===== config.mk =====
export PLATFORM = ihp-sg13g2
export DESIGN_NAME = control_unit_flat
export DESIGN_NICKNAME = d
export VERILOG_FILES = /design/src/rtl/control_pkg.sv /design/src/rtl/control_unit_if.sv /design/src/rtl/instr_decoder.sv /design/src/rtl/control_unit.sv /design/src/flat_wrapper.sv
export SDC_FILE = /design/constraint.sdc
export NUM_CORES = 1
export LEC_CHECK = 0
export ABC_AREA = 1
export ABC_CLOCK_PERIOD_IN_PS = 1900
export BUFFER_PORTS_ARGS = -buffer_cell sg13g2_buf_4
export CELL_PAD_IN_SITES_DETAIL_PLACEMENT = 0
export CELL_PAD_IN_SITES_GLOBAL_PLACEMENT = 1
export CORE_ASPECT_RATIO = 1.5
export CORE_MARGIN = 20
export CORE_UTILIZATION = 46
export DETAILED_ROUTE_END_ITERATION = 8
export GPL_TIMING_DRIVEN = 0
export PLACE_DENSITY = 0.88
export REMOVE_ABC_BUFFERS = 1
export SLEW_MARGIN = 20
export SYNTH_ARGS = -nofsm -noshare
export SYNTH_HDL_FRONTEND = slang
export SYNTH_HIERARCHICAL = 1
export SYNTH_SLANG_ARGS = --single-unit

===== constraint.sdc =====
create_clock -name clk -period 1.9 [get_ports clk]
set_input_delay 0.285 -clock clk [delete_from_list [all_inputs] [get_ports clk]]
set_output_delay 0.285 -clock clk [all_outputs]
set_load 0.005 [all_outputs]

===== src/rtl/control_pkg.sv =====
// Shared opcodes, ALU constants, FSM encoding and instruction field layout
// for the control_unit fetch/execute sequencer.
package control_pkg;

    localparam logic [3:0] OP_NOP  = 4'h0;
    localparam logic [3:0] OP_ALU  = 4'h1;
    localparam logic [3:0] OP_LDI  = 4'h2;
    localparam logic [3:0] OP_ADDI = 4'h3;
    localparam logic [3:0] OP_LD   = 4'h4;
    localparam logic [3:0] OP_ST   = 4'h5;
    localparam logic [3:0] OP_JMP  = 4'h6;
    localparam logic [3:0] OP_JZ   = 4'h7;
    localparam logic [3:0] OP_JC   = 4'h8;
    localparam logic [3:0] OP_JN   = 4'h9;
    localparam logic [3:0] OP_HLT  = 4'hF;

    localparam logic [2:0] ALU_ADD    = 3'b000;
    localparam logic [2:0] ALU_PASS_B = 3'b100;

    localparam int unsigned F_OPC_LSB = 12;
    localparam int unsigned F_D_LSB   = 10;
    localparam int unsigned F_A_LSB   = 8;
    localparam int unsigned F_B_LSB   = 6;
    localparam int unsigned F_ALU_LSB = 0;
    localparam int unsigned F_IMM_LSB = 0;

    typedef enum logic [1:0] {
        S_IDLE  = 2'd0,
        S_FETCH = 2'd1,
        S_EXEC  = 2'd2,
        S_HALT  = 2'd3
    } state_t;

    typedef enum logic [1:0] {
        COND_ALWAYS = 2'd0,
        COND_Z      = 2'd1,
        COND_C      = 2'd2,
        COND_N      = 2'd3
    } cond_t;

    typedef struct packed {
        logic       load_enable;
        logic       mb_select;
        logic       md_select;
        logic       write_ram_enable;
        logic [1:0] a_select;
        logic [1:0] b_select;
        logic [1:0] destination_select;
        logic [2:0] operation_select;
        logic [7:0] constant_in;
    } ctrl_t;

    typedef struct packed {
        logic       is_branch;
        cond_t      cond;
        logic       is_halt;
        logic       is_illegal;
        logic       updates_flags;
        logic [7:0] target;
    } flow_t;

    function automatic logic [3:0] opcode_of(input logic [15:0] instr);
        return instr[F_OPC_LSB +: 4];
    endfunction

endpackage


===== src/rtl/control_unit_if.sv =====
// data_unit control word and ALU flag bus between control_unit and data_unit.
interface control_unit_if;

    logic       load_enable;
    logic       mb_select;
    logic       md_select;
    logic       write_ram_enable;
    logic [1:0] a_select;
    logic [1:0] b_select;
    logic [1:0] destination_select;
    logic [2:0] operation_select;
    logic [7:0] constant_in;
    logic       zero_flag;
    logic       carrier_flag;
    logic       negative_flag;

    modport master (
        output load_enable, mb_select, md_select, write_ram_enable,
        output a_select, b_select, destination_select, operation_select, constant_in,
        input  zero_flag, carrier_flag, negative_flag
    );

    modport slave (
        input  load_enable, mb_select, md_select, write_ram_enable,
        input  a_select, b_select, destination_select, operation_select, constant_in,
        output zero_flag, carrier_flag, negative_flag
    );

endinterface


===== src/rtl/instr_decoder.sv =====
// Combinational decode of one 16-bit instruction into the data_unit control
// word and the sequencing attributes (branch, halt, illegal, flag update).
module instr_decoder
    import control_pkg::*;
(
    input  logic [15:0] instr,
    output ctrl_t       ctrl,
    output flow_t       flow
);

    logic [1:0] fld_d;
    logic [1:0] fld_a;
    logic [1:0] fld_b;
    logic [2:0] fld_alu;
    logic [7:0] fld_imm;

    assign fld_d   = instr[F_D_LSB +: 2];
    assign fld_a   = instr[F_A_LSB +: 2];
    assign fld_b   = instr[F_B_LSB +: 2];
    assign fld_alu = instr[F_ALU_LSB +: 3];
    assign fld_imm = instr[F_IMM_LSB +: 8];

    always_comb begin
        ctrl        = '0;
        flow        = '0;
        flow.target = fld_imm;
        case (opcode_of(instr))
            OP_NOP: ;
            OP_ALU: begin
                ctrl.operation_select   = fld_alu;
                ctrl.a_select           = fld_a;
                ctrl.b_select           = fld_b;
                ctrl.destination_select = fld_d;
                ctrl.load_enable        = 1'b1;
                flow.updates_flags      = 1'b1;
            end
            OP_LDI: begin
                ctrl.operation_select   = ALU_PASS_B;
                ctrl.mb_select          = 1'b1;
                ctrl.constant_in        = fld_imm;
                ctrl.destination_select = fld_d;
                ctrl.load_enable        = 1'b1;
                flow.updates_flags      = 1'b1;
            end
            OP_ADDI: begin
                ctrl.operation_select   = ALU_ADD;
                ctrl.a_select           = fld_a;
                ctrl.mb_select          = 1'b1;
                ctrl.constant_in        = fld_imm;
                ctrl.destination_select = fld_d;
                ctrl.load_enable        = 1'b1;
                flow.updates_flags      = 1'b1;
            end
            OP_LD: begin
                ctrl.md_select          = 1'b1;
                ctrl.a_select           = fld_a;
                ctrl.destination_select = fld_d;
                ctrl.load_enable        = 1'b1;
            end
            OP_ST: begin
                ctrl.write_ram_enable = 1'b1;
                ctrl.a_select         = fld_a;
                ctrl.b_select         = fld_b;
            end
            OP_JMP: begin
                flow.is_branch = 1'b1;
                flow.cond      = COND_ALWAYS;
            end
            OP_JZ: begin
                flow.is_branch = 1'b1;
                flow.cond      = COND_Z;
            end
            OP_JC: begin
                flow.is_branch = 1'b1;
                flow.cond      = COND_C;
            end
            OP_JN: begin
                flow.is_branch = 1'b1;
                flow.cond      = COND_N;
            end
            OP_HLT:  flow.is_halt    = 1'b1;
            default: flow.is_illegal = 1'b1;
        endcase
    end

endmodule


===== src/rtl/control_unit.sv =====
// Two-cycle FETCH/EXEC sequencer driving the data_unit control word from an
// external instruction ROM; control outputs are registered and live only in EXEC.
module control_unit
    import control_pkg::*;
#(
    parameter int unsigned PC_WIDTH = 8
)
(
    input  logic                clk,
    input  logic                reset,
    input  logic                start,
    input  logic [15:0]         instruction_in,
    output logic [PC_WIDTH-1:0] pc,
    output logic                busy,
    output logic                halted,
    output logic                illegal,
    control_unit_if.master      du
);

    state_t              state;
    state_t              state_n;
    logic [PC_WIDTH-1:0] pc_n;
    logic [2:0]          flags_q;
    logic [2:0]          flags_n;
    logic                illegal_n;
    logic                taken;
    ctrl_t               dec_ctrl;
    ctrl_t               ctrl_q;
    ctrl_t               ctrl_n;
    flow_t               dec_flow;
    flow_t               flow_q;
    flow_t               flow_n;

    instr_decoder u_decoder (
        .instr (instruction_in),
        .ctrl  (dec_ctrl),
        .flow  (dec_flow)
    );

    // IR is captured in decoded form at the end of FETCH so the control
    // outputs come straight from flops during EXEC; reset value decodes as NOP.
    always_ff @(posedge clk or negedge reset) begin
        if (!reset) begin
            state   <= S_IDLE;
            pc      <= '0;
            flags_q <= '0;
            illegal <= 1'b0;
            ctrl_q  <= '0;
            flow_q  <= '0;
        end else begin
            state   <= state_n;
            pc      <= pc_n;
            flags_q <= flags_n;
            illegal <= illegal_n;
            ctrl_q  <= ctrl_n;
            flow_q  <= flow_n;
        end
    end

    always_comb begin
        case (flow_q.cond)
            COND_Z:  taken = flags_q[0];
            COND_C:  taken = flags_q[1];
            COND_N:  taken = flags_q[2];
            default: taken = 1'b1;
        endcase
        taken = taken & flow_q.is_branch;
    end

    always_comb begin
        state_n   = state;
        pc_n      = pc;
        flags_n   = flags_q;
        illegal_n = illegal;
        case (state)
            S_IDLE, S_HALT: begin
                if (start) begin
                    state_n   = S_FETCH;
                    pc_n      = '0;
                    flags_n   = '0;
                    illegal_n = 1'b0;
                end
            end
            S_FETCH: state_n = S_EXEC;
            S_EXEC: begin
                if (flow_q.updates_flags)
                    flags_n = {du.negative_flag, du.carrier_flag, du.zero_flag};
                if (flow_q.is_halt || flow_q.is_illegal) begin
                    state_n   = S_HALT;
                    illegal_n = illegal | flow_q.is_illegal;
                end else begin
                    state_n = S_FETCH;
                    pc_n    = taken ? PC_WIDTH'(flow_q.target) : pc + PC_WIDTH'(1);
                end
            end
            default: state_n = S_IDLE;
        endcase
    end

    always_comb begin
        ctrl_n = '0;
        flow_n = flow_q;
        if (state == S_FETCH) begin
            ctrl_n = dec_ctrl;
            flow_n = dec_flow;
        end
    end

    assign busy   = (state == S_FETCH) || (state == S_EXEC);
    assign halted = (state == S_HALT);

    assign du.load_enable        = ctrl_q.load_enable;
    assign du.mb_select          = ctrl_q.mb_select;
    assign du.md_select          = ctrl_q.md_select;
    assign du.write_ram_enable   = ctrl_q.write_ram_enable;
    assign du.a_select           = ctrl_q.a_select;
    assign du.b_select           = ctrl_q.b_select;
    assign du.destination_select = ctrl_q.destination_select;
    assign du.operation_select   = ctrl_q.operation_select;
    assign du.constant_in        = ctrl_q.constant_in;

endmodule


===== src/flat_wrapper.sv =====
// flat-port wrapper written by rule: the top's interface ports become plain ports
module control_unit_flat import control_pkg::*;
#(
    parameter int unsigned PC_WIDTH = 8
)
  (clk, reset, start, instruction_in, pc, busy, halted, illegal, du_load_enable, du_mb_select, du_md_select, du_write_ram_enable, du_a_select, du_b_select, du_destination_select, du_operation_select, du_constant_in, du_zero_flag, du_carrier_flag, du_negative_flag);
  control_unit_if du_i ();
  input  logic clk;
  input  logic reset;
  input  logic start;
  input  logic [15:0] instruction_in;
  output logic [PC_WIDTH-1:0] pc;
  output logic busy;
  output logic halted;
  output logic illegal;
  output wire logic [$bits(du_i.load_enable)-1:0] du_load_enable;
  output wire logic [$bits(du_i.mb_select)-1:0] du_mb_select;
  output wire logic [$bits(du_i.md_select)-1:0] du_md_select;
  output wire logic [$bits(du_i.write_ram_enable)-1:0] du_write_ram_enable;
  output wire logic [$bits(du_i.a_select)-1:0] du_a_select;
  output wire logic [$bits(du_i.b_select)-1:0] du_b_select;
  output wire logic [$bits(du_i.destination_select)-1:0] du_destination_select;
  output wire logic [$bits(du_i.operation_select)-1:0] du_operation_select;
  output wire logic [$bits(du_i.constant_in)-1:0] du_constant_in;
  input wire logic [$bits(du_i.zero_flag)-1:0] du_zero_flag;
  input wire logic [$bits(du_i.carrier_flag)-1:0] du_carrier_flag;
  input wire logic [$bits(du_i.negative_flag)-1:0] du_negative_flag;
  assign du_load_enable = du_i.load_enable;
  assign du_mb_select = du_i.mb_select;
  assign du_md_select = du_i.md_select;
  assign du_write_ram_enable = du_i.write_ram_enable;
  assign du_a_select = du_i.a_select;
  assign du_b_select = du_i.b_select;
  assign du_destination_select = du_i.destination_select;
  assign du_operation_select = du_i.operation_select;
  assign du_constant_in = du_i.constant_in;
  assign du_i.zero_flag = du_zero_flag;
  assign du_i.carrier_flag = du_carrier_flag;
  assign du_i.negative_flag = du_negative_flag;
  control_unit #(.PC_WIDTH(PC_WIDTH)) u_core (.clk(clk), .reset(reset), .start(start), .instruction_in(instruction_in), .pc(pc), .busy(busy), .halted(halted), .illegal(illegal), .du(du_i));
endmodule

# Word-level counts from Yosys, hierarchy flattened
# Index checks and enable logic that the tools add are counted.
[op_classes]
bitwise_logic = 2
add_sub_neg = 1
n_mux = 28
reduce_logical = 15
n_eq_ne = 20
[ops]
columns = ["operator", "n"]
rows = [
  ["$mux W8", 4],
  ["$mux W21", 1],
  ["$eq A4 B3 Y1 const B", 4],
  ["$pmux W8 S2", 1],
  ["$eq A4 B4 Y1 const B", 3],
  ["$pmux W3 S2", 2],
  ["$pmux W3 S4", 1],
  ["$reduce_or A11 Y1", 1],
  ["$mux W2", 5],
  ["$mux W1", 9],
  ["$reduce_and A3 Y1", 3],
  ["$add A8 B1 Y8 const B", 1],
  ["$eq A2 B2 Y1 const B", 4],
  ["$eq A4 B2 Y1 const B", 2],
  ["$reduce_or A4 Y1", 2],
  ["$mux W3", 2],
  ["$pmux W2 S3", 1],
  ["$reduce_or A2 Y1", 3],
  ["$eq A2 B1 Y1 const B", 2],
  ["$eq A4 B1 Y1 const B", 1],
  ["$logic_not A4 Y1", 1],
  ["$ne A2 B1 Y1 const B", 2],
  ["$ne A2 B2 Y1 const B", 2],
  ["$pmux W1 S3", 1],
  ["other kinds (7)", 8],
]
[word_totals]
register_bits = 49
output_inout_bits = 32
elab_cells = 85

# Depth between registers and ports, before layout
# Gate-level depths: netlist of run 1.
[logic_depth]
ltp_word = 6
depth_mapped = 9
depth_no_buf = 9

# Modules after synthesis
# Netlist of run 1, hierarchy kept.
[by_module_without_submodules]
columns = ["module", "area_per_inst_um2", "instances", "cells_each", "seq_area_each_um2"]
rows = [
  ["control_unit", 3661.5, 1, 191, 2400.5],
  ["instr_decoder", 484.4, 1, 61, 0.0],
]

# Worst setup path before layout of run 1
# Ideal clock, no wire load.
[synth_path]
path_type = "reg2reg"
start = "register u_core.pc[1]"
end = "register u_core.pc[7]"
stages_incl_launch_ff = 8
slack_ns = 0.987
path_buffers = 0
t_required_ns = 1.781
t_arrival_ns = 0.794
cell_sequence = "dfrbpq_1 -> nand3_1 -> nor3_2 -> nand3_1 -> nand2_1 -> nand3_1 -> nand2_1 -> nand2_1"
[synth_via]
elab_chain_len = 4
[synth_rtl]
columns = ["element", "line", "rtl"]
rows = [
  ["start, declared", "control_unit.sv:13", "output logic [PC_WIDTH-1:0] pc,"],
  ["start signal, assigned", "control_unit.sv:52", "pc <= pc_n;"],
  ["$add A8 B1 Y8", "control_unit.sv:93", "pc_n = taken ? PC_WIDTH'(flow_q.target) : pc + PC_WIDTH'(1);"],
  ["$mux W8", "control_unit.sv:93", ""],
  ["$mux W8", "control_unit.sv:88", "if (flow_q.is_halt || flow_q.is_illegal) begin"],
  ["$pmux W8 S2", "control_unit.sv:75", "case (state)"],
]
# No other way between the ends. The select of a mux whose other input is x is not followed.
# A chain may end at the register's enable or synchronous reset.

# Worst setup path after layout of run 1
[layout_path]
start = "register u_core.state[0]"
end = "output busy"
[layout_via]
elab_chain_len = 2
elab_cells_between_ends = 3
classes_between = "eq/ne: 2; reduce/logical: 1"
[layout_rtl]
columns = ["element", "line", "rtl"]
rows = [
  ["start, declared", "control_unit.sv:20", "state_t state;"],
  ["start signal, assigned", "control_unit.sv:51", "state <= state_n;"],
  ["$eq A2 B1 Y1 / $eq A2 B2 Y1 (equally long branches)", "control_unit.sv:109", "assign busy = (state == S_FETCH) || (state == S_EXEC);"],
  ["$logic_or A1 B1 Y1 (*)", "control_unit.sv:109", ""],
  ["end, declared", "flat_wrapper.sv:13", "output logic busy;"],
]
# Mark *: on every way between the ends. The rest lies on a longest branch, timed or not.

==> flow_metrics.env, run 1 <==
export IMPL_place_gp_congestion=0.504
export IMPL_grt_pass1_vias=1741
export IMPL_rows=30
export IMPL_max_slew_worst_pin_slew_ps=244
export IMPL_cts_sinks=49
export IMPL_pre_cts_slack_ps=224
export IMPL_grt_pass1_wl_mm=11.4
export IMPL_drv_fanout=0
export IMPL_dp_cells=308
export IMPL_overflow=0
export IMPL_setup_worst_path_end_class="primary output"
export IMPL_synthTopCellsByArea="dfrbpq_1 58%, nor2b_1 5.9%, nand2_1 5.6%, o21ai_1 5.0%, inv_1 3.9%"
export IMPL_wl_metal3_mm=2.76
export IMPL_syn_to_final_growth_pct=23.2
export IMPL_synthCells=252
export IMPL_io_pins=54
export IMPL_drc=0
export IMPL_clk_pin_slew_ps=50
export IMPL_grt_setup_unrepaired="false"
export IMPL_antenna_found_initial=0
export IMPL_wl_metal2_mm=4.41
export IMPL_grt_max_degree=9
export IMPL_r2r_start="u_core/state[0]"
export IMPL_gr_usage_all_layers=0.0584
export IMPL_outcome="completed"
export IMPL_via_per_inst=5.39
export IMPL_min_path_type="primary input to flip-flop"
export IMPL_drtIter0Drc=106
export IMPL_port_buffers=53
export IMPL_drv_slew=0
export IMPL_synth_top_area_share=0.579
export IMPL_fin_skew_ps=3.85
export IMPL_nWellTaps=0
export IMPL_startpoint_type="flip-flop"
export IMPL_first_pass_iters=4
export IMPL_wire_per_inst_um=22.8
export IMPL_fillerInstances=479
export IMPL_hold_viol=0
export IMPL_via_count=1747
export IMPL_n_antenna_cell=0
export IMPL_stdcell_count=324
export IMPL_final_min_clock_period_ps=1720
export IMPL_cts_setup_buffers=0
export IMPL_startpoint="u_core/state[0]"
export IMPL_yosys_warnings=5
export IMPL_core_area_sq_um=8760
export IMPL_fmax_ghz=0.582
export IMPL_synthesis_area_sq_um=4150
export IMPL_slew_headroom=0.903
export IMPL_synth_largest_area_cell="dfrbpq_1"
export IMPL_drive_gt1_frac=0.256
export IMPL_wl_mm=7.38
export IMPL_wl_metal4_um=203
export IMPL_cp_required_ps=1620
export IMPL_die_w_um=118
export IMPL_path_max_fanout=8
export IMPL_avgSynthCellArea_sq_um=16.5
export IMPL_drv_cap=0
export IMPL_insertion_delay_ps=230
export IMPL_die_height_um=156
export IMPL_fin_nets=341
export IMPL_cts_buffers=9
export IMPL_arrival_ps=1430
export IMPL_hold_start="instruction_in[4]"
export IMPL_cts_max_path_buffers=2
export IMPL_p_per_area_nw_per_um2=612
export IMPL_ys_ff_latch=49
export IMPL_critPathKind="flip-flop to primary output"
export IMPL_max_vdd_ir_drop_mv=5.82
export IMPL_ys_seq_area_frac=0.579
export IMPL_dieArea_sq_um=18400
export IMPL_cts_root_buf="buf_4"
export IMPL_cts_tree="done"
export IMPL_setup_ws_ps=181
export IMPL_final_setup_viol_count=0
export IMPL_leakage_nw=260
export IMPL_cts_htree_levels=3
export IMPL_hpwlAfterDp_mm=5.95
export IMPL_ant_nets=0
export IMPL_start_util=0.473
export IMPL_fin_crit_sh=0.905
export IMPL_synth_cell_types=23
-- sequential cells by signal, summed over array words and instances (netlist names) --
signal and cells:
u_core/du.a_select 2, u_core/du.b_select 2, u_core/du.constant_in 8, u_core/du.destination_select 2, u_core/du.load_enable 1, u_core/du.mb_select 1, u_core/du.md_select 1, u_core/du.operation_select 3
u_core/du.write_ram_enable 1, u_core/flags_q 3, u_core/flow_q 14, u_core/illegal 1, u_core/pc 8, u_core/state 2
-- cell families (layout without fill, tap and decap cells) --
kind of cell,after synthesis,after routing,synth area share
and+or+nand+nor,107,107,0.223
buffers and inverters,51,123,0.0788
DFF,49,49,0.579
AOI/OAI and AO/OA,36,36,0.0805
muxes,8,8,0.0350
xor gates and xnor gates,1,1,0.00350
-- cell usage after synthesis --
cell type	number
xnor2_1	1
buf_1	12
nand4_1	1
nand3b_1	1
a21o_1	2
inv_2	6
nand2_2	1
nand3_1	12
nor2_1	16
nor2b_1	27
nor2b_2	1
mux2_1	8
and2_1	1
nand2b_1	4
a21oi_1	11
nor3_2	3
nor3_1	3
o21ai_1	23
inv_1	30
nor2_2	5
nand2_1	32
inv_4	3
dfrbpq_1	49
-- through the flow --
stage          hold WS (ps)   util  TNS [ps]  power (W)  area, sq um
2_1_floorplan           275      -         0    0.00237         4060
3_3_place_gp            291  0.551     -4610    0.00269         4830
3_5_place_dp            289  0.563         0    0.00274         4940
4_1_cts                 205  0.583         0    0.00315         5110
5_1_grt                 197  0.583         0    0.00329         5110
6_report                214  0.583         0    0.00313         5110
-- per-layer routing --
| layer | vias up | global-route usage | part of all wire |
|---|---|---|---|
| Metal1 | 964 | - | - |
| Metal2 | 743 | 0.171 | 0.60 |
| Metal3 | 40 | 0.0758 | 0.37 |
| Metal4 | 0 | 0 | 0.028 |
| Metal5 | - | 0 | 0 |
-- worst max-delay path, stage by stage, from the launching register on --
cell and delay [ps]:
dfrbpq_1 230, inv_1 50, nor2_1 160, buf_2 180, buf_2 150, inv_1 40
buf_1 150, nand2_1 120, buf_4 120
-- final timing paths --
check                                                  end  slack [ps]  depth (start not counted)
max in group asynchronous  u_core/du.destination_select[1]        1020                          4
setup reg to reg                              u_core/pc[1]         330                         12
min in group asynchronous    u_core/du.operation_select[0]         350                          2
hold reg to reg                          u_core/flags_q[1]         310                          2
setup / recovery                                      busy         180                          8
hold / removal                            u_core/flow_q[4]         210                          3
-- power breakdown --
group / internal, W / total (W) / switching [W]
clock network: 0.000186 / 0.000415 / 0.000229
registers: 0.00178 / 0.00189 / 0.000104
logic: 0.000388 / 0.000828 / 0.000440
total: 0.00236 / 0.00313 / 0.000773
-- cell type report --
| type | count | area [sq um] | area share |
|---|---|---|---|
| repair buffers | 68 | 882 | 0.173 |
| multi-input cells | 152 | 1420 | 0.278 |
| clock buffers | 9 | 131 | 0.0256 |
| inverters | 39 | 240 | 0.0469 |
| clock inverters | 7 | 38.1 | 0.00746 |
| flip-flops and latches | 49 | 2400 | 0.470 |
-- layout by cell type (no fill, tap or decap) --
| cell | n |
|---|---|
| nand2_2 | 1 |
| o21ai_1 | 23 |
| nand2b_1 | 4 |
| nor2_2 | 5 |
| a21o_1 | 2 |
| nor3_1 | 3 |
| nand2_1 | 32 |
| nor2b_2 | 1 |
| dfrbpq_1 | 49 |
| and2_1 | 1 |
| nand3_1 | 12 |
| xnor2_1 | 1 |
| a21oi_1 | 11 |
| inv_4 | 3 |
| nand4_1 | 1 |
| inv_1 | 37 |
| nand3b_1 | 1 |
| buf_2 | 2 |
| nor2_1 | 16 |
| buf_4 | 62 |
| inv_2 | 6 |
| nor3_2 | 3 |
| mux2_1 | 8 |
| buf_1 | 13 |
| nor2b_1 | 27 |
-- what timing repair did --
item / in CTS / in global routing
setup endpoints to repair: 0 / 1
resized for setup: 0 / 2
hold buffers: 0 / 0
Power figures use the tool's default switching activity.
==> inputs of run 2 (changes only) <==
--- a/config.mk
+++ b/config.mk
@@ -11,14 +11,13 @@
 export CELL_PAD_IN_SITES_DETAIL_PLACEMENT = 0
 export CELL_PAD_IN_SITES_GLOBAL_PLACEMENT = 1
 export CORE_ASPECT_RATIO = 1.5
-export CORE_MARGIN = 20
-export CORE_UTILIZATION = 46
+export CORE_MARGIN = 18
+export CORE_UTILIZATION = 45
 export DETAILED_ROUTE_END_ITERATION = 8
 export GPL_TIMING_DRIVEN = 0
-export PLACE_DENSITY = 0.88
+export PLACE_DENSITY = 0.87
 export REMOVE_ABC_BUFFERS = 1
 export SLEW_MARGIN = 20
 export SYNTH_ARGS = -nofsm -noshare
 export SYNTH_HDL_FRONTEND = slang
-export SYNTH_HIERARCHICAL = 1
 export SYNTH_SLANG_ARGS = --single-unit
==> run 2 against run 1 <==
Effect of this change: design area is 5.2% lower; non-clock buffer count is 1 lower; global-route usage is 0.61 points higher; critical path type is now flip-flop to flip-flop; sequential cell count stayed put; maximum frequency is 30% higher; clock power is 1% lower; sequential power hardly changed; combinational power is 13% lower; sequential share of layout area is 2.6 points higher; hold slack worse by 19 ps; register-to-register slack better by 250 ps; wire length is 2.4% lower.
==> flow_metrics.env, run 2 <==
export IMPL_wl_metal4_um=164
export IMPL_p_sw_frac=0.251
export IMPL_ys_seq_area_frac=0.629
export IMPL_startpoint_type="flip-flop"
export IMPL_power_switching_w=0.000753
export IMPL_finalPower_w=0.00300
export IMPL_wl_metal3_mm=2.86
export IMPL_synth_compound_area_share=0.115
export IMPL_cts_root_buf="buf_4"
export IMPL_regMostFlops="u_core.flow_q"
export IMPL_nWellTaps=0
export IMPL_port_buffers=53
export IMPL_via_per_inst=5.38
export IMPL_cts_buffers=9
export IMPL_synth_largest_area_cell="dfrbpq_1"
export IMPL_grt_setup_unrepaired="false"
export IMPL_p_comb_frac=0.241
export IMPL_final_cell_mix="62 x buf_4, 49 x dfrbpq_1, 48 x inv_1"
export IMPL_synth_comb_area_leader="simple AND/OR/NAND/NOR gates"
export IMPL_gr_usage_all_layers=0.0645
export IMPL_final_min_clock_period_ps=1320
export IMPL_path_max_fanout=8
export IMPL_final_setup_viol_count=0
export IMPL_drtIter0Drc=71
export IMPL_core_area_sq_um=8210
export IMPL_antenna_found_initial=0
export IMPL_arrival_ps=1430
export IMPL_rows=29
export IMPL_place_area_sq_um=4670
export IMPL_die_height_um=149
export IMPL_cp_required_ps=2010
export IMPL_wire_per_inst_um=23.3
export IMPL_slew_headroom=0.903
export IMPL_p_seq_frac=0.622
export IMPL_setup_worst_path_end_class="flip-flop"
export IMPL_ant_nets=0
export IMPL_max_vdd_ir_drop_mv=5.02
export IMPL_drc=0
export IMPL_largest_register_ffs=14
export IMPL_synth_top_area_share=0.629
export IMPL_fin_nets=326
export IMPL_first_pass_iters=4
export IMPL_yosys_top_cells_count="49 x dfrbpq_1, 41 x inv_1, 36 x o21ai_1, 32 x nand2_1, 21 x nor2_1"
export IMPL_design_area_sq_um=4840
export IMPL_top_layer_used="Metal4"
export IMPL_final_common_cell="buf_4"
export IMPL_overflow=0
export IMPL_p_int_w=0.00225
export IMPL_synthCells=228
export IMPL_drv_cap=0
export IMPL_fillerInstances=449
export IMPL_cts_sinks=49
export IMPL_p_per_area_nw_per_um2=619
export IMPL_drive_gt1_frac=0.227
export IMPL_synth_main_ff_cell="dfrbpq_1"
export IMPL_n_antenna_cell=0
export IMPL_fin_skew_ps=3.57
export IMPL_via_count=1663
export IMPL_avgSynthCellArea_sq_um=16.8
export IMPL_start_util=0.465
export IMPL_fmax_ghz=0.758
export IMPL_hold_viol=0
export IMPL_cts_max_path_buffers=2
export IMPL_cts_setup_buffers=0
export IMPL_setup_tns_ps=0
export IMPL_drv_fanout=0
export IMPL_hpwlAfterDp_mm=5.65
export IMPL_p_clk_frac=0.136
export IMPL_cts_tree="done"
export IMPL_die_w_um=111
export IMPL_synthXorXnorAreaFrac=0.00760
export IMPL_syn_to_final_growth_pct=26.8
export IMPL_leakage_nw=237
export IMPL_cts_htree_levels=3
export IMPL_hold_buffers=0
export IMPL_drv_slew=0
export IMPL_io_pins=54
export IMPL_ys_ff_latch=49
export IMPL_yosys_warnings=1
export IMPL_place_gp_congestion=0.523
export IMPL_clk_pin_slew_ps=50
export IMPL_synthesis_area_sq_um=3820
export IMPL_outcome="completed"
export IMPL_insertion_delay_ps=230
export IMPL_wl_metal2_mm=4.17
export IMPL_synthTopCellsByArea="dfrbpq_1 63%, o21ai_1 8.6%, nand2_1 6.1%, inv_1 5.8%, nor2_1 4.0%"
export IMPL_yosysMostFrequentCell="dfrbpq_1"
export IMPL_min_path_type="primary input to flip-flop"
export IMPL_wl_mm=7.20
export IMPL_synth_cell_types=21
export IMPL_synth_mux_area_frac=0
export IMPL_ctsResizeCount=0
export IMPL_grt_max_degree=9
export IMPL_critPathKind="flip-flop to flip-flop"
export IMPL_synth_simple_area_share=0.181
export IMPL_dieArea_sq_um=16600
export IMPL_grt_pass1_wl_mm=11.3
export IMPL_grt_pass1_vias=1731
export IMPL_fin_crit_sh=0.694
export IMPL_max_slew_worst_pin_slew_ps=244
run 2: logic make-up (layout without fill, tap and decap cells):
logic type | Yosys count | count (layout)
DFF | 49 | 49
xor gates and xnor gates | 2 | 2
AOI/OAI and AO/OA | 48 | 48
and+or+nand+nor | 84 | 84
buffers and inverters | 45 | 126
run 2: worst max-delay path, cell delays in order, from the launching register on:
cell,delay [ps]
dfrbpq_1,250
nand2_2,120
inv_1,50
buf_1,120
buf_1,170
buf_1,200
o21ai_1,100
nor2b_1,120
nor2b_1,60
run 2: final cells by class:
class | instances | area, sq um | area share
multi-input cells | 134 | 1160 | 0.240
flip-flops and latches | 49 | 2400 | 0.496
inverters | 43 | 241 | 0.0498
repair buffers | 67 | 871 | 0.180
clock inverters | 7 | 38.1 | 0.00787
clock buffers | 9 | 131 | 0.0270
run 2: metal layers:
layer | vias up | global-route usage
Metal5 | - | 0
Metal4 | 0 | 0
Metal3 | 27 | 0.0868
Metal2 | 720 | 0.184
Metal1 | 916 | -
run 2: power by group through the flow:
stage	Combinational [W]	Sequential, W	Clock, W
global placement	0.000680	0.00188	0
finish	0.000723	0.00187	0.000409
CTS	0.000736	0.00187	0.000421
detailed placement	0.000727	0.00189	0
floorplan	0.000405	0.00186	0
global route	0.000824	0.00189	0.000458
run 2: path summary, 6_finish.rpt:
path | start | to | slack, ps | cells past startpoint
max | u_core.state[0] | u_core.du.destination_select[1] | 580 | 8
min | instruction_in[12] | u_core.du.md_select | 190 | 2
max reg2reg | u_core.state[0] | u_core.du.destination_select[1] | 580 | 8
min reg2reg | u_core.flags_q[0] | u_core.flags_q[0] | 310 | 2
max in group asynchronous | reset | u_core.illegal | 1130 | 3
min in group asynchronous | reset | u_core.du.operation_select[2] | 450 | 2
run 2: metrics by stage:
step / hold slack (ps) / cells / setup WS, ps / util
CTS: 183 / 309 / 549 / 0.590
detailed placement: 291 / 293 / 579 / 0.569
global placement: 290 / 279 / 564 / 0.557
global route: 170 / 309 / 431 / 0.590
floorplan: 275 / 226 / 896 / -
finish: 195 / 309 / 581 / 0.590
==> inputs of run 3 (changes only) <==
--- a/config.mk
+++ b/config.mk
@@ -5,17 +5,17 @@
 export SDC_FILE = /design/constraint.sdc
 export NUM_CORES = 1
 export LEC_CHECK = 0
-export ABC_AREA = 1
-export ABC_CLOCK_PERIOD_IN_PS = 1900
+export ABC_AREA = 0
+export ABC_CLOCK_PERIOD_IN_PS = 1100
 export BUFFER_PORTS_ARGS = -buffer_cell sg13g2_buf_4
 export CELL_PAD_IN_SITES_DETAIL_PLACEMENT = 0
 export CELL_PAD_IN_SITES_GLOBAL_PLACEMENT = 1
 export CORE_ASPECT_RATIO = 1.5
 export CORE_MARGIN = 18
-export CORE_UTILIZATION = 45
+export CORE_UTILIZATION = 39
 export DETAILED_ROUTE_END_ITERATION = 8
 export GPL_TIMING_DRIVEN = 0
-export PLACE_DENSITY = 0.87
+export PLACE_DENSITY = 0.78
 export REMOVE_ABC_BUFFERS = 1
 export SLEW_MARGIN = 20
 export SYNTH_ARGS = -nofsm -noshare
==> constraint.sdc (replaced) <==
create_clock -name clk -period 1.1 [get_ports clk]
set_input_delay 0.165 -clock clk [delete_from_list [all_inputs] [get_ports clk]]
set_output_delay 0.165 -clock clk [all_outputs]
set_load 0.005 [all_outputs]
==> run 3 against run 2 <==
Effect of this change: first-iteration DRC count grew 83%; utilization fell by 3.9 points; total power rose by 110%; worst setup slack worse by 550 ps; global-route usage down 0.29 points; cell count grew 4.2%; combinational power rose to 2.9 times the previous value; wire length is 13% higher; die area grew 14%; hold slack lost 120 ps; area after synthesis rose by 3.4%.
==> flow_metrics.env, run 3 <==
export IMPL_synth_compound_area_share=0.0505
export IMPL_leakage_nw=315
export IMPL_final_common_cell="buf_4"
export IMPL_cts_max_path_buffers=2
export IMPL_ff2ff_setup_slack_ps=30
export IMPL_start_util=0.400
export IMPL_r2r_cells=11
export IMPL_hpwlAfterDp_mm=6.04
export IMPL_r2r_start="u_core.state[1]"
export IMPL_place_area_sq_um=4770
export IMPL_startpoint_type="flip-flop"
export IMPL_synth_mux_area_frac=0.0367
export IMPL_fin_nets=339
export IMPL_synthesis_area_sq_um=3950
export IMPL_min_to="u_core.du.a_select[1]"
export IMPL_p_comb_frac=0.339
export IMPL_drv_slew=0
export IMPL_fin_skew_ps=5.75
export IMPL_p_int_w=0.00461
export IMPL_yosys_top_cells_count="49 x dfrbpq_1, 29 x nand2_1, 22 x and2_1, 15 x nand4_1, 14 x nand3_1"
export IMPL_cts_buffers=9
export IMPL_setup_worst_path_end_class="flip-flop"
export IMPL_drtIter0Drc=130
export IMPL_synthCells=208
export IMPL_avgSynthCellArea_sq_um=19.0
export IMPL_hold_buffers=0
export IMPL_final_setup_viol_count=0
export IMPL_first_pass_iters=4
export IMPL_gr_usage_all_layers=0.0616
export IMPL_clk_pin_slew_ps=50
export IMPL_core_area_sq_um=9870
export IMPL_p_seq_frac=0.545
export IMPL_via_per_inst=5.69
export IMPL_hold_ws_ps=79.7
export IMPL_path_max_fanout=3
export IMPL_grt_max_degree=9
export IMPL_rows=32
export IMPL_via_count=1832
export IMPL_final_min_clock_period_ps=1070
export IMPL_p_clk_frac=0.116
export IMPL_drc=0
export IMPL_ys_ff_latch=49
export IMPL_n_antenna_cell=0
export IMPL_fmax_ghz=0.931
export IMPL_grt_pass1_wl_mm=12.5
export IMPL_p_per_area_nw_per_um2=1130
export IMPL_drive_gt1_frac=0.283
export IMPL_cts_sinks=49
export IMPL_arrival_ps=1200
export IMPL_setup_ws_ps=26.3
export IMPL_ys_seq_area_frac=0.608
export IMPL_synth_simple_area_share=0.260
export IMPL_ant_nets=0
export IMPL_io_pins=54
export IMPL_finalPower_w=0.00616
export IMPL_hold_path_depth=2
export IMPL_die_height_um=159
export IMPL_design_area_sq_um=5440
export IMPL_cp_required_ps=1220
export IMPL_wl_mm=8.13
export IMPL_cts_htree_levels=3
export IMPL_syn_to_final_growth_pct=37.6
export IMPL_overflow=0
export IMPL_insertion_delay_ps=230
export IMPL_largest_register_ffs=14
export IMPL_cts_root_buf="buf_4"
export IMPL_dieArea_sq_um=18800
export IMPL_hold_start="instruction_in[9]"
export IMPL_hold_viol=0
export IMPL_synth_top_area_share=0.608
export IMPL_max_vdd_ir_drop_mv=10.8
export IMPL_final_cell_mix="64 x buf_4, 47 x dfrbpq_1, 40 x buf_1"
export IMPL_antenna_found_initial=0
export IMPL_synth_cell_types=26
export IMPL_regMostFlops="u_core.flow_q"
export IMPL_nWellTaps=0
export IMPL_postLayoutCoreUtil=0.551
export IMPL_grt_setup_unrepaired="true"
export IMPL_place_gp_congestion=0.472
export IMPL_slew_headroom=0.897
export IMPL_p_sw_frac=0.252
export IMPL_r2r_end="u_core.state[0]"
export IMPL_fillerInstances=552
export IMPL_grt_pass1_vias=1769
export IMPL_max_slew_worst_pin_slew_ps=258
export IMPL_yosys_warnings=1
export IMPL_drv_cap=0
export IMPL_outcome="completed"
export IMPL_critPathKind="flip-flop to flip-flop"
export IMPL_synth_main_ff_cell="dfrbpq_1"
export IMPL_synth_comb_area_leader="simple AND/OR/NAND/NOR gates"
export IMPL_cts_tree="done"
export IMPL_die_w_um=118
export IMPL_drv_fanout=0
export IMPL_wire_per_inst_um=25.3
export IMPL_power_switching_w=0.00155
export IMPL_fin_crit_sh=0.976
export IMPL_synth_largest_area_cell="dfrbpq_1"
export IMPL_pre_cts_slack_ps=-537
export IMPL_port_buffers=53
export IMPL_synthTopCellsByArea="dfrbpq_1 61%, nand2_1 5.3%, and2_1 5.1%, nand4_1 4.1%, mux2_1 3.7%"
export IMPL_min_path_type="primary input to flip-flop"
export IMPL_synthXorXnorAreaFrac=0.00367
export IMPL_yosysMostFrequentCell="dfrbpq_1"
## run 3: power groups by stage
| stage | logic [W] | registers (W) | clock network, W |
|---|---|---|---|
| finish | 0.00209 | 0.00336 | 0.000715 |
| global route | 0.00229 | 0.00341 | 0.000814 |
| CTS | 0.00184 | 0.00335 | 0.000745 |
| detailed placement | 0.00141 | 0.00340 | 0 |
| global placement | 0.00126 | 0.00340 | 0 |
| floorplan | 0.000741 | 0.00333 | 0 |
## run 3: cell families after synthesis
kind of cell / Yosys count
compound gates: 20
xor+xnor: 1
buf+inv: 19
flops: 49
mux: 8
simple gates: 111
## run 3: cell type report
class	instances	area [sq um]	share of cell area
clock inverters	7	38.1	0.00701
inverters	10	54.4	0.0100
repair buffers	107	1360	0.251
flip-flops and latches	49	2400	0.442
clock buffers	9	131	0.0240
multi-input cells	140	1440	0.266
## run 3: worst max path at each step
stage,startpoint,to
after floorplan,u_core.state[1],u_core.du.constant_in[0]
after global placement,u_core.state[1],u_core.du.constant_in[3]
after detailed placement,u_core.state[1],u_core.flow_q[9]
after CTS,u_core.state[1],u_core.du.constant_in[4]
after global routing,u_core.pc[0],u_core.pc[7]
final,u_core.state[1],u_core.state[0]
## run 3: metrics by stage
step,setup TNS (ps),cells
after detailed placement,-13200,274
final,0,322
after global routing,-300,322
after CTS,-0.423,314
after floorplan,-2960,199
after global placement,-16030,252
## run 3: timing repair
action                     in CTS  in global routing
setup endpoints to repair      41                 30
setup buffers                  25                 10
gates cloned                    0                  0
resized for setup              20                 21
pin swaps                       5                 11
## run 3: layer usage
metal	part of all wire	wire length, um	track usage	up-vias
Metal5	0	0	0	-
Metal4	0.041	331	0.00496	0
Metal3	0.36	2960	0.0767	52
Metal2	0.60	4840	0.178	790
Metal1	-	-	-	990
## run 3: critical path: stages (launching register included)
cell	delay (ps)
dfrbpq_2	200
buf_8	80
buf_8	70
buf_1	60
buf_1	70
buf_1	70
buf_1	60
buf_1	70
buf_1	70
buf_1	60
buf_1	60
a21o_1	100
